$ cat config.mk
export PLATFORM = asap7
export DESIGN_NAME = operand_entry_fsm
export DESIGN_NICKNAME = d
export VERILOG_FILES = /design/src/rtl/operand_entry_fsm.sv
export SDC_FILE = /design/constraint.sdc
export NUM_CORES = 1
export LEC_CHECK = 0
export BUFFER_PORTS_ARGS = -buffer_cell BUFx2_ASAP7_75t_R
export CORE_MARGIN = 1
export CORE_UTILIZATION = 40
export CORNER = BC
export DETAILED_ROUTE_END_ITERATION = 8
export PLACE_DENSITY = 0.6
export SLEW_MARGIN = 20
export SYNTH_ARGS = -nofsm -noshare
export SYNTH_HDL_FRONTEND = slang
export SYNTH_SLANG_ARGS = --single-unit
export TNS_END_PERCENT = 1
$ cat constraint.sdc
# times in ps, capacitances in fF
create_clock -name clk -period 400 [get_ports clk]
set_clock_uncertainty 15 [all_clocks]
set_input_delay 40 -clock clk [delete_from_list [all_inputs] [get_ports clk]]
set_output_delay 40 -clock clk [all_outputs]
set_load 1 [all_outputs]
$ cat src/rtl/operand_entry_fsm.sv
// Keypad operand entry: collects two BCD operands of up to three digits,
// converts them to binary and hands them to the adder with a start pulse.
module operand_entry_fsm #(
    parameter logic [3:0] KEY_ENTER = 4'hA,
    parameter logic [3:0] KEY_BACK  = 4'hB,
    parameter logic [3:0] KEY_CLEAR = 4'hC
) (
    input  logic        clk,
    input  logic        reset,
    input  logic        key_valid,
    input  logic [3:0]  key_code,
    input  logic        sum_valid,
    output logic [11:0] number1,
    output logic [11:0] number2,
    output logic        start_suma,
    output logic [11:0] entry_bcd,
    output logic [1:0]  digit_count,
    output logic        operand_sel,
    output logic        done
);

    typedef enum logic [2:0] {
        ENTRY_A,
        ENTRY_B,
        START,
        WAIT_SUM,
        DONE
    } state_t;

    state_t      state_q, state_d;
    logic [11:0] num1_q, num1_d;
    logic [11:0] num2_q, num2_d;
    logic [11:0] bcd_q, bcd_d;
    logic [1:0]  cnt_q, cnt_d;
    logic        sel_q, sel_d;

    logic        is_digit, is_enter, is_back, is_clear;
    logic [11:0] bcd_value;

    assign is_digit = key_valid && (key_code <= 4'd9);
    assign is_enter = key_valid && (key_code == KEY_ENTER);
    assign is_back  = key_valid && (key_code == KEY_BACK);
    assign is_clear = key_valid && (key_code == KEY_CLEAR);

    // Max 9*100 + 9*10 + 9 = 999, so 12 bits never overflow.
    assign bcd_value = ({8'h00, bcd_q[11:8]} * 12'd100)
                     + ({8'h00, bcd_q[7:4]} * 12'd10)
                     + {8'h00, bcd_q[3:0]};

    always_comb begin
        state_d = state_q;
        num1_d  = num1_q;
        num2_d  = num2_q;
        bcd_d   = bcd_q;
        cnt_d   = cnt_q;
        sel_d   = sel_q;
        if (is_clear) begin
            state_d = ENTRY_A;
            num1_d  = 12'h000;
            num2_d  = 12'h000;
            bcd_d   = 12'h000;
            cnt_d   = 2'd0;
            sel_d   = 1'b0;
        end else begin
            unique case (state_q)
                ENTRY_A, ENTRY_B: begin
                    if (is_digit && cnt_q != 2'd3) begin
                        bcd_d = {bcd_q[7:0], key_code};
                        cnt_d = cnt_q + 2'd1;
                    end else if (is_back && cnt_q != 2'd0) begin
                        bcd_d = {4'h0, bcd_q[11:4]};
                        cnt_d = cnt_q - 2'd1;
                    end else if (is_enter && cnt_q != 2'd0) begin
                        bcd_d = 12'h000;
                        cnt_d = 2'd0;
                        if (state_q == ENTRY_A) begin
                            num1_d  = bcd_value;
                            sel_d   = 1'b1;
                            state_d = ENTRY_B;
                        end else begin
                            num2_d  = bcd_value;
                            state_d = START;
                        end
                    end
                end
                START: state_d = WAIT_SUM;
                WAIT_SUM: begin
                    if (sum_valid) state_d = DONE;
                end
                DONE: begin
                    // A new digit starts a fresh calculation as the first digit of A.
                    if (is_digit) begin
                        num1_d  = 12'h000;
                        num2_d  = 12'h000;
                        bcd_d   = {8'h00, key_code};
                        cnt_d   = 2'd1;
                        sel_d   = 1'b0;
                        state_d = ENTRY_A;
                    end
                end
                default: state_d = ENTRY_A;
            endcase
        end
    end

    always_ff @(posedge clk) begin
        if (reset) begin
            state_q <= ENTRY_A;
            num1_q  <= 12'h000;
            num2_q  <= 12'h000;
            bcd_q   <= 12'h000;
            cnt_q   <= 2'd0;
            sel_q   <= 1'b0;
        end else begin
            state_q <= state_d;
            num1_q  <= num1_d;
            num2_q  <= num2_d;
            bcd_q   <= bcd_d;
            cnt_q   <= cnt_d;
            sel_q   <= sel_d;
        end
    end

    assign number1     = num1_q;
    assign number2     = num2_q;
    assign entry_bcd   = bcd_q;
    assign digit_count = cnt_q;
    assign operand_sel = sel_q;
    assign start_suma  = (state_q == START);
    assign done        = (state_q == DONE);

endmodule

======== Word-level counts from Yosys, hierarchy flattened ========
Cells that the tools add are included.
word-level totals
  register bits after elaboration ......... 42
  input bits .............................. 8
  output and inout bits ................... 41
cells by class
  $add $sub $neg .......................... 4
  $mul .................................... 2
  magnitude comparators ................... 1
  equality and inequality tests ........... 16
  multiplexer cells ....................... 34
  reductions and logical operators ........ 16
operators by type and width
  operator                                                               count
  12-bit 2-to-1 mux                                                      13
  12-bit one-hot mux with 2 select lines                                 3
  3-bit 2-to-1 mux                                                       5
  2-bit inequality test, second input constant                           7
  11-bit by 8-bit adder with 12-bit output                               1
  12-bit by 4-bit adder with 12-bit output                               1
  4-bit equality test, second input constant                             3
  3-bit one-hot mux with 4 select lines                                  1
  6-bit AND reduction                                                    2
  2-bit 2-to-1 mux                                                       5
  4-bit by 5-bit multiplier with 9-bit output, second input constant     1
  1-bit logical AND                                                      7
  4-bit by 3-bit multiplier with 7-bit output, second input constant     1
  3-bit by 2-bit equality test with 1-bit output, second input constant  2
  1-bit 2-to-1 mux                                                       5
  5-bit AND reduction                                                    1
  4-bit less-or-equal comparator, second input constant                  1
  4-bit inequality test, second input constant                           1
  2-bit one-hot mux with 2 select lines                                  1
  2-bit nonzero test                                                     2
  2-bit OR reduction                                                     2
  3-bit by 1-bit equality test with 1-bit output, second input constant  1
  3-bit equality test, second input constant                             1
  3-bit zero test                                                        1
  other kinds (5)                                                        5

======== Logic depth before layout (Yosys ltp) ========
Gate-level depths: netlist of run 1.
  word-level depth ........................ 8
  mapped depth ............................ 11
  mapped depth without buffers ............ 9

======== Worst setup path after synthesis of run 1 ========
Ideal clock, no wire load.
  path type ............................... register -> register
  from .................................... register bcd_q[6] (netlist: entry_bcd[6])
  to ...................................... register num2_q[6] (netlist: number2[6])
  setup time .............................. 15.1 ps
  arrival time ............................ 280.4 ps
  data required time ...................... 369.9 ps
  path slack .............................. 89.6 ps
  stages on the path, launching flop included .. 11
  buffers on the path ..................... 1
  clock period less this slack ............ 310.4 ps
  cell sequence ........................... DFFHQNx1 BUFx3 XNOR2x2 FAx1 FAx1 INVx1 MAJx2 AO21x1 XOR2x2 AND3x1 OA21x2
between the ends
  word-level cells in the longest chain between the ends .. 8
RTL lines
  what                                         line  source
  from (decl)                                  33    logic [11:0] bcd_q, bcd_d;
  from (signal assigned)                       111   bcd_q <= 12'h000;
  from (signal assigned)                       118   bcd_q <= bcd_d;
  4-bit by 3-bit multiplier with 7-bit output  47    + ({8'h00, bcd_q[7:4]} * 12'd10)
  11-bit by 8-bit adder with 12-bit output     47
  12-bit by 4-bit adder with 12-bit output     48    + {8'h00, bcd_q[3:0]};
  12-bit 2-to-1 mux                            76    if (state_q == ENTRY_A) begin
  12-bit 2-to-1 mux                            73    end else if (is_enter && cnt_q != 2'd0) begin
  12-bit 2-to-1 mux                            70    end else if (is_back && cnt_q != 2'd0) begin
  12-bit 2-to-1 mux                            67    if (is_digit && cnt_q != 2'd3) begin
  12-bit one-hot mux with 2 select lines       65    unique case (state_q)
  to (signal assigned)                         117   num2_q <= num2_d;
  to (decl)                                    32    logic [11:0] num2_q, num2_d;
Every way passes these cells. The select of a mux whose other input is x is not followed.
A chain may end at the register's enable or synchronous reset.

======== Worst setup path after layout of run 1 ========
Same ends and word-level chain as after synthesis.

==> results of run 1 <==
[power by group]
group | switching (mW) | leakage (nW) | internal, mW
registers | 0.00687 | 6.57 | 0.154
clock network | 0.0501 | 0.489 | 0.0370
logic | 0.0371 | 24.1 | 0.0373
total | 0.0941 | 31.2 | 0.229
[through the flow]
step	hold WS, ps	instance area, um2	util [%]
after floorplan	32.09	42.11	-
after global placement	31.03	45.37	44.50
after detailed placement	31.16	45.37	44.50
after CTS	20.77	46.04	45.16
after global routing	19.75	46.04	45.16
final	21.38	46.04	45.16
[worst max path at each step]
stage | cells after the start | slack (ps) | endpoint | start
floorplan | 10 | 90 | number2[6]$_SDFFE_PP0P_ | entry_bcd[6]$_SDFFE_PP0P_
global placement | 9 | 70 | number1[8]$_SDFFE_PP0P_ | entry_bcd[6]$_SDFFE_PP0P_
detailed placement | 9 | 63 | number2[8]$_SDFFE_PP0P_ | entry_bcd[6]$_SDFFE_PP0P_
CTS | 9 | 68 | number2[6]$_SDFFE_PP0P_ | entry_bcd[6]$_SDFFE_PP0P_
global route | 9 | 56 | number1[8]$_SDFFE_PP0P_ | entry_bcd[6]$_SDFFE_PP0P_
finish | 9 | 68 | number2[6]$_SDFFE_PP0P_ | entry_bcd[6]$_SDFFE_PP0P_
[worst max-delay path: stages (launching register included)]
cell	delay, ps
DFFHQNx1	65
XNOR2x2	33
FAx1	63
FAx1	39
INVx1	10
MAJx2	20
AO21x1	19
XOR2x2	26
AND3x1	18
OA21x2	15
[Yosys cell counts (2+ instances only)]
library cell and n:
OA31x2 3, OR4x1 4, AOI211x1 2, AND3x1 15, XNOR2x1 3, NAND2x1 13
DFFHQNx1 40, MAJx2 7, AO32x1 6, BUFx2 16, AND4x1 11, OA21x2 15
OR2x2 8, BUFx6f 2, AND2x2 25, XOR2x2 7, OAI22x1 2, AO21x1 21
NOR2x1 13, BUFx4f 6, OAI21x1 7, NAND3x1 2, AO221x1 5, OA211x2 26
XNOR2x2 10, OR3x1 14, AOI21x1 4, INVx1 43, BUFx3 4, INVx2 5
FAx1 3
[flip-flops by register name, indices dropped and copies added, names as in the netlist]
register     cells
entry_bcd       12
digit_count      2
number1         11
state_q          3
number2         11
operand_sel      1
[cell families (layout without fill, tap and decap cells)]
family / Yosys count / count (layout) / share of synthesized area, %
AOI/OAI and AO/OA: 94 / 94 / 25.96
and+or+nand+nor: 108 / 108 / 23.54
adders and majority gates: 10 / 10 / 3.640
buffers and inverters: 77 / 105 / 11.30
xor gates and xnor gates: 20 / 20 / 7.730
other: 1 / 2 / 0.1040
DFF: 40 / 40 / 27.73
[layer usage]
layer  wire [um]  vias up
M7             0        -
M6             0        0
M5            18        0
M4            61       29
M3           390      141
M2           361     1648
M1             -     1246
[final cells by class]
cell class	count	area share, %
flip-flops and latches	40	25.33
repair buffers	49	7.853
clock buffers	7	1.457
tie cells	2	0.1900
inverters	49	4.877
well taps	74	4.687
multi-input cells	232	55.60
==> qor.csv, run 1 <==
metric;value;unit
Synth Area per Inst;0.1202;um2
leading cell type in the layout, fill and taps excluded;BUFx2;
worst setup margin;67.53;ps
run status;finished clean;
Mapped Area;42.06;um2
P&R area growth vs syn;9.463;%
share of layout cells above drive strength 1;43.80;%
PortBufs;46;
drt first-iter violations;90;
Hold-fix buffers, CTS;0;
worst reg2reg path depth;9;
Synth area leader;DFFHQNx1;
Initial DRT Pass Iterations;4;
Leak;31.18;nW
die area;150.2;um2
Synth area leaders;DFFHQNx1, OA211x2, AND2x2;
largest net degree at the start of global routing;27;
die width;12.25;um
Most used DFF post-synth;DFFHQNx1;
GR Layer Usage M4;2.085;%
crit path capture type;register;
number of max-cap violations;0;
Sequential Area;11.66;um2
post-synthesis cell count;350;
Rows;37;
DP Wirelength;641.4;um
FF-to-FF End;number2[6]$_SDFFE_PP0P_;
fin cells;453;
WHS Path Cells;4;
GR peak layer;M2;
Hold Fails Final Rpt;0;
Yosys warning count;1;
PwrDens;7013;nW/um2
crit path max fanout;9;
clock slew at reported path FFs;28;ps
multi-input logic area;25.60;um2
register area share after synthesis;27.73;%
Seq cells post-synth;40;
Worst EP required;417;ps
commonest cells after routing, fill and taps aside;BUFx2, INVx1, DFFHQNx1;
antenna cells;0;
Least-Margin Pin Slew;106.5;ps
num ports;49;
Min-Delay Startpoint;key_valid;
HP Class;in2reg;
M3 Use GR;13.27;%
level count of the clock H-tree;2;
Slew headroom;66.70;%
Placeable Area;102.0;um2
fraction of registers with async set/reset;0;%
Final min period;332.5;ps
drt via density;6.764;
drt total wl;831;um
nets;390;
vias post-DR;3064;
CTS root buf;BUFx2;
Final period util;83.12;%
critical path class;reg2reg;
Peak VDD IR;1.763;mV
r2r setup slk;68;ps
Initial Util;41.26;%
pre-CTS WS;63.01;ps
dpl cells;446;
unrepaired setup endpoints after global routing;no;
GRT overflow;0;
later-pin clock latency in the skew report;40;ps
vias in the first global route;2809;
CP arrival;349;ps
Layout fillers;574;
Tot Pwr;322.9;uW
All-Layer GR Usage;6.766;%
antenna-violating nets left;0;
TritonCTS clock tree;done;
clk buf depth;2;
GP Congestion;0.5197;
PostCTS Resize Cnt;0;
Peak Freq;3.008;GHz
clock sink count;40;
CP Launch Type;register;
total negative slack;0;ps
# DRC;0;
final setup vio count;0;
fin. max-slew vios;0;
Die Ht;12.25;um
Hold Crit Endpoint;state_q[2]$_SDFFE_PP0P_;
first-pass GRT wire length;1338;um
WL per Instance;1.834;um
Yosys top cell area share;27.73;%
post-CTS setup buffer count;0;
FF-to-FF Start;entry_bcd[6]$_SDFFE_PP0P_;
CTS Buf Count;5;
GRT M2 Usage;16.02;%
count of different cell masters after synthesis;39;
No activity file was read; power rests on OpenSTA's default activity.
==> run 2, diff against run 1 <==
Settings changed: ABC_AREA from default to 1, PLACE_DENSITY 0.6 to 0.62.
Clock period 400 ps to 290 ps, I/O delays scaled along.
==> qor.csv, run 2 <==
metric;value;unit;change
run status;finished clean;;
PostCTS Resize Cnt;0;;unchanged
FF-to-FF Start;digit_count[0]$_SDFFE_PP0P_;;
Rows;38;;+2.7%
level count of the clock H-tree;2;;unchanged
Min-Delay Startpoint;key_code[0];;
CTS root buf;BUFx2;;
most frequent cell after synthesis;INVx1;;
crit path max fanout;14;;+5
delay of the slowest critical-path stage;47;ps;-17 ps
max reg flops;12;;unchanged
register area share after synthesis;26.60;%;-1.1 points
PortBufs;46;;unchanged
first-pass GRT wire length;1373;um;+2.6%
Final min period;277.0;ps;-55.49 ps
num ports;49;;unchanged
All-Layer GR Usage;6.769;%;about the same
Initial DRT Pass Iterations;4;;unchanged
die area;155.5;um2;+3.5%
Synth area leader;DFFHQNx1;;
Crit path depth;10;;+1
die width;12.47;um;+1.8%
Die Ht;12.47;um;+1.8%
Peak VDD IR;3.210;mV;+82%
Peak Freq;3.610;GHz;+20%
crit path capture type;register;;
CP Launch Type;register;;
Placeable Area;106.9;um2;+4.9%
worst-path cell chain;NAND2x1 > AND3x1 > AO21x1 > INVx1 > AO21x1 > INVx1 > AND2x4 > INVx1 > AO21x1 > AOI21x1;;
GP Congestion;0.5375;;+3.4%
vias in the first global route;3109;;+11%
Critical Path Source;digit_count[0]$_SDFFE_PP0P_;;
number of max-cap violations;0;;unchanged
worst setup margin;13.02;ps;-54.51 ps
Least-Margin Pin Slew;69.12;ps;-37.43 ps
clock slew at reported path FFs;28;ps;about the same
Hold Fails Final Rpt;0;;unchanged
multi-input logic area;26.90;um2;+5.1%
unrepaired setup endpoints after global routing;no;;
worst reg2reg path depth;10;;+1
CP arrival;293;ps;-57 ps
Synth top cells by count;INVx1, DFFHQNx1, AO21x1, AOI21x1;;
pre-CTS WS;10.95;ps;-52.06 ps
GRT overflow;0;;unchanged
Hold Crit Endpoint;entry_bcd[0]$_SDFFE_PP0P_;;
drt via density;6.300;;-6.9%
vias post-DR;3238;;+5.7%
WHS Path Cells;3;;-1
P&R area growth vs syn;13.47;%;
Layout fillers;604;;+5.2%
Initial Util;41.00;%;-0.25 points
Slowest-stage cell, CP;DFFHQNx1;;
nets;448;;+15%
later-pin clock latency in the skew report;40;ps;about the same
Seq cells post-synth;40;;unchanged
# DRC;0;;unchanged
Worst EP required;306;ps;-111 ps
fin. max-slew vios;0;;unchanged
DP Area;48.92;um2;+7.8%
Leak;32.52;nW;+4.3%
HP Class;in2reg;;
Final period util;95.51;%;+12 points
Synth area leaders;DFFHQNx1, AOI21x1, AO21x1;;
share of layout cells above drive strength 1;33.33;%;-10 points
Yosys warning count;1;;unchanged
commonest cells after routing, fill and taps aside;INVx1, BUFx2, DFFHQNx1;;
Most used DFF post-synth;DFFHQNx1;;
Synth Area per Inst;0.1139;um2;-5.2%
final setup vio count;0;;unchanged
antenna-violating nets left;0;;unchanged
FF-to-FF End;number1[4]$_SDFFE_PP0P_;;
WL per Instance;1.615;um;-12%
TritonCTS clock tree;done;;
DP Wirelength;681.8;um;+6.3%
Mapped Area;43.84;um2;+4.2%
CTS Buf Count;5;;unchanged
fraction of registers with async set/reset;0;%;unchanged
leading cell type in the layout, fill and taps excluded;INVx1;;
antenna cells;0;;unchanged
clk buf depth;2;;unchanged
Sequential Area;11.66;um2;unchanged
Final Instance Area;49.75;um2;+8.0%
cell family contributing the most delay on the critical path;simple AND/OR/NAND/NOR gates;;
drt total wl;830;um;-0.12%
post-layout util;46.52;%;+1.4 points
post-synthesis cell count;385;;+10%
critical path class;reg2reg;;
Buf/Inv on CP;3;;+2
Slew headroom;78.40;%;+12 points
Yosys top cell area share;26.60;%;-1.1 points
PwrDens;11150;nW/um2;+59%
total negative slack;0;ps;unchanged
count of different cell masters after synthesis;35;;-10%
largest net degree at the start of global routing;31;;+15%
clock sink count;40;;unchanged
r2r setup slk;13;ps;-55 ps
drt first-iter violations;55;;-39%
## run 2: changes by cell type in the layout (fill, tap and decap cells not counted), moves of 6 or more
cell	change
AOI21x1	+32
INVx1	+24
OAI21x1	+18
NAND2x1	+16
NOR2x1	+16
AO21x1	+15
AND2x2	-14
BUFx3	+13
OR3x1	-13
AND4x1	-11
OA211x2	-8
OR2x2	-7
XNOR2x2	-6
## run 2: cells by family after synthesis
| group | Yosys count | share of synthesized area, % |
|---|---|---|
| AOI/OAI and AO/OA | 142 | 35.02 |
| xor gates and xnor gates | 10 | 3.725 |
| adders and majority gates | 5 | 1.995 |
| buffers and inverters | 93 | 11.94 |
| DFF | 40 | 26.60 |
| other | 1 | 0.09977 |
| and+or+nand+nor | 94 | 20.62 |
## run 2: worst max path at each step
stage / to / slack, ps
3_5_place_dp: number1[9]$_SDFFE_PP0P_ / 11
5_1_grt: number1[6]$_SDFFE_PP0P_ / 0.5
6_report: number1[4]$_SDFFE_PP0P_ / 13
2_1_floorplan: number1[6]$_SDFFE_PP0P_ / 5
3_3_place_gp: number1[9]$_SDFFE_PP0P_ / 11
4_1_cts: number2[9]$_SDFFE_PP0P_ / 9
## run 2: metal layers
layer,vias up,wire length [um],GRT usage [%]
M7,-,0,0
M6,0,0,0
M5,0,23,1.597
M4,28,64,2.173
M3,129,428,14.37
M2,1737,314,14.65
M1,1344,-,-
## run 2: cell type report
class / instances / area share (%)
multi-input cells: 251 / 54.07
tie cells: 2 / 0.1758
clock buffers: 7 / 1.202
repair buffers: 63 / 9.701
inverters: 74 / 6.800
clock inverters: 1 / 0.1465
flip-flops and latches: 40 / 23.45
well taps: 76 / 4.455
## run 2: metrics by stage
step	total power, mW	instances	hold WS (ps)
after floorplan	0.4191	386	20.13
after global placement	0.4468	504	21.34
after detailed placement	0.4475	504	21.40
after CTS	0.5563	513	0.6243
after global routing	0.5735	514	0.3043
final	0.5548	514	1.928
## run 2: timing repair
item | CTS | global route
hold endpoints to repair | 1 | 0
setup buffers | 0 | 1
hold buffers | 1 | 0
endpoints found under the setup margin | 0 | 2
## run 2: worst register-to-register path, stage by stage (launching register included)
cell	delay [ps]
DFFHQNx1	47
NAND2x1	19
AND3x1	31
AO21x1	18
INVx1	11
AO21x1	19
INVx1	12
AND2x4	24
INVx1	35
AO21x1	27
AOI21x1	9
## run 2: power by group
| group | total (mW) | internal (mW) | switching (mW) |
|---|---|---|---|
| Sequential | 0.228 | 0.219 | 0.00953 |
| Clock | 0.115 | 0.0419 | 0.0729 |
| Combinational | 0.212 | 0.0903 | 0.121 |
==> run 3, diff against run 2 <==
Settings changed: CTS_BUF_LIST from default to BUFx2_ASAP7_75t_R, PLACE_DENSITY 0.62 to 0.73.
==> qor.csv, run 3 (synthesis gave the netlist of run 2 again) <==
metric;value;unit;change
nets;451;;+0.67%
WL per Instance;1.547;um;-4.2%
cell internal pwr;342.5;uW;-2.4%
clk buf depth;2;;unchanged
M3 Use GR;14.17;%;-0.20 points
critical path class;reg2reg;;
antenna-violating nets left;0;;unchanged
share of layout cells above drive strength 1;33.79;%;+0.45 points
total negative slack;0;ps;unchanged
HP Class;in2reg;;
CTS root buf;BUFx2;;
Critical Path Source;entry_bcd[5]$_SDFFE_PP0P_;;
clock share of power;18.9;%;-1.8 points
Final min period;278.1;ps;+1.085 ps
vias in the first global route;3165;;+1.8%
fin. max-slew vios;0;;unchanged
number of max-cap violations;0;;unchanged
DP Wirelength;677.9;um;-0.57%
drt first-iter violations;30;;-45%
unrepaired setup endpoints after global routing;no;;
level count of the clock H-tree;2;;unchanged
# DRC;0;;unchanged
later-pin clock latency in the skew report;40;ps;about the same
vias post-DR;3259;;+0.65%
All-Layer GR Usage;6.564;%;-0.21 points
Peak VDD IR;4.449;mV;+39%
commonest cells after routing, fill and taps aside;INVx1, BUFx2, DFFHQNx1;;
Die Ht;12.47;um;unchanged
Initial DRT Pass Iterations;4;;unchanged
CP Launch Type;register;;
GP Congestion;0.5297;;-1.5%
run status;finished clean;;
part of the power in registers;41.8;%;+0.6 points
CP arrival;291;ps;-2 ps
max reg flops;12;;unchanged
Rows;38;;unchanged
CTS Buf Count;5;;unchanged
drt via density;6.304;;about the same
GRT overflow;0;;unchanged
final setup vio count;0;;unchanged
first-pass GRT wire length;1344;um;-2.1%
Placeable Area;106.9;um2;unchanged
Leak;32.75;nW;+0.69%
GRT M2 Usage;14.12;%;-0.53 points
clock slew at reported path FFs;29;ps;about the same
DP Area;49.00;um2;+0.18%
drt total wl;800;um;-3.6%
leading cell type in the layout, fill and taps excluded;INVx1;;
GR Layer Usage M4;2.068;%;-0.10 points
Psw;203.7;uW;about the same
PortBufs;46;;unchanged
r2r setup slk;12;ps;about the same
Final Instance Area;49.92;um2;+0.35%
die area;155.5;um2;unchanged
Worst EP required;303;ps;-3 ps
worst reg2reg path depth;12;;+2
crit path capture type;register;;
post-layout util;46.69;%;+0.16 points
Least-Margin Pin Slew;78.27;ps;+9.146 ps
P&R area growth vs syn;13.87;%;
Initial Util;41.00;%;unchanged
GR peak layer;M3;;
TritonCTS clock tree;done;;
antenna cells;0;;unchanged
crit path max fanout;6;;-8
worst setup margin;11.93;ps;-1.085 ps
switch share;37.29;%;+0.58 points
Hold Slack;1.469;ps;-0.4589 ps
Slew headroom;75.54;%;-2.9 points
Peak Freq;3.596;GHz;-0.39%
pre-CTS WS;10.64;ps;-0.3072 ps
Comb pwr share;39.3;%;+1.2 points
largest net degree at the start of global routing;23;;-26%
PwrDens;10940;nW/um2;-1.9%
FF-to-FF End;number2[9]$_SDFFE_PP0P_;;
Hold Fails Final Rpt;0;;unchanged
Final period util;95.88;%;+0.37 points
FF-to-FF Start;entry_bcd[5]$_SDFFE_PP0P_;;
CP Capture Point;number2[9]$_SDFFE_PP0P_;;
num ports;49;;unchanged
die width;12.47;um;unchanged
clock sink count;40;;unchanged
-- run 3: worst min-delay path by stage --
stage	startpoint	to	cells after the start
after floorplan	number1[1]$_SDFFE_PP0P_	number1[1]$_SDFFE_PP0P_	1
after global placement	number1[1]$_SDFFE_PP0P_	number1[1]$_SDFFE_PP0P_	1
after detailed placement	number1[1]$_SDFFE_PP0P_	number1[1]$_SDFFE_PP0P_	1
after CTS	key_code[0]	entry_bcd[0]$_SDFFE_PP0P_	3
after global routing	key_code[0]	entry_bcd[0]$_SDFFE_PP0P_	3
final	key_code[0]	entry_bcd[0]$_SDFFE_PP0P_	3
-- run 3: area by class of cell --
cell class	instances	area [um2]
fillers	590	57.01
multi-input cells	251	26.90
flip-flops and latches	40	11.66
repair buffers	66	5.088
inverters	74	3.383
well taps	76	2.216
clock buffers	6	0.4374
clock inverters	2	0.1458
tie cells	2	0.08748
-- run 3: repair_timing --
action                     in CTS  in global routing
hold endpoints to repair        1                  0
setup endpoints to repair       0                  2
resized for setup               0                  0
hold buffers                    1                  0
setup buffers                   0                  3
-- run 3: stage by stage --
stage,power (mW),instances
4_1_cts,0.5437,514
3_5_place_dp,0.4477,505
3_3_place_gp,0.4464,505
5_1_grt,0.5638,517
6_report,0.5462,517
2_1_floorplan,0.4191,386
-- run 3: critical path: stages (launching register included) --
cell and delay [ps]:
DFFHQNx1 48, BUFx3 24, XNOR2x1 25, NAND2x1 20, AOI21x1 19, AOI21x1 18, NOR2x1 16, NAND2x1 12
OAI21x1 15, AND2x2 21, OAI21x1 12, NAND2x2 9, AOI21x1 9
-- run 3: per-layer routing --
layer  vias up  wire, um
M1        1349         -
M2        1730       296
M3         148       410
M4          32        70
M5           0        23
M6           0         0
M7           -         0
-- run 3: power groups by stage --
stage	combinational (mW)	sequential (mW)	clock, mW
CTS	0.211	0.229	0.104
finish	0.215	0.229	0.103
detailed placement	0.211	0.237	0
global route	0.225	0.229	0.109
floorplan	0.185	0.234	0
global placement	0.210	0.237	0
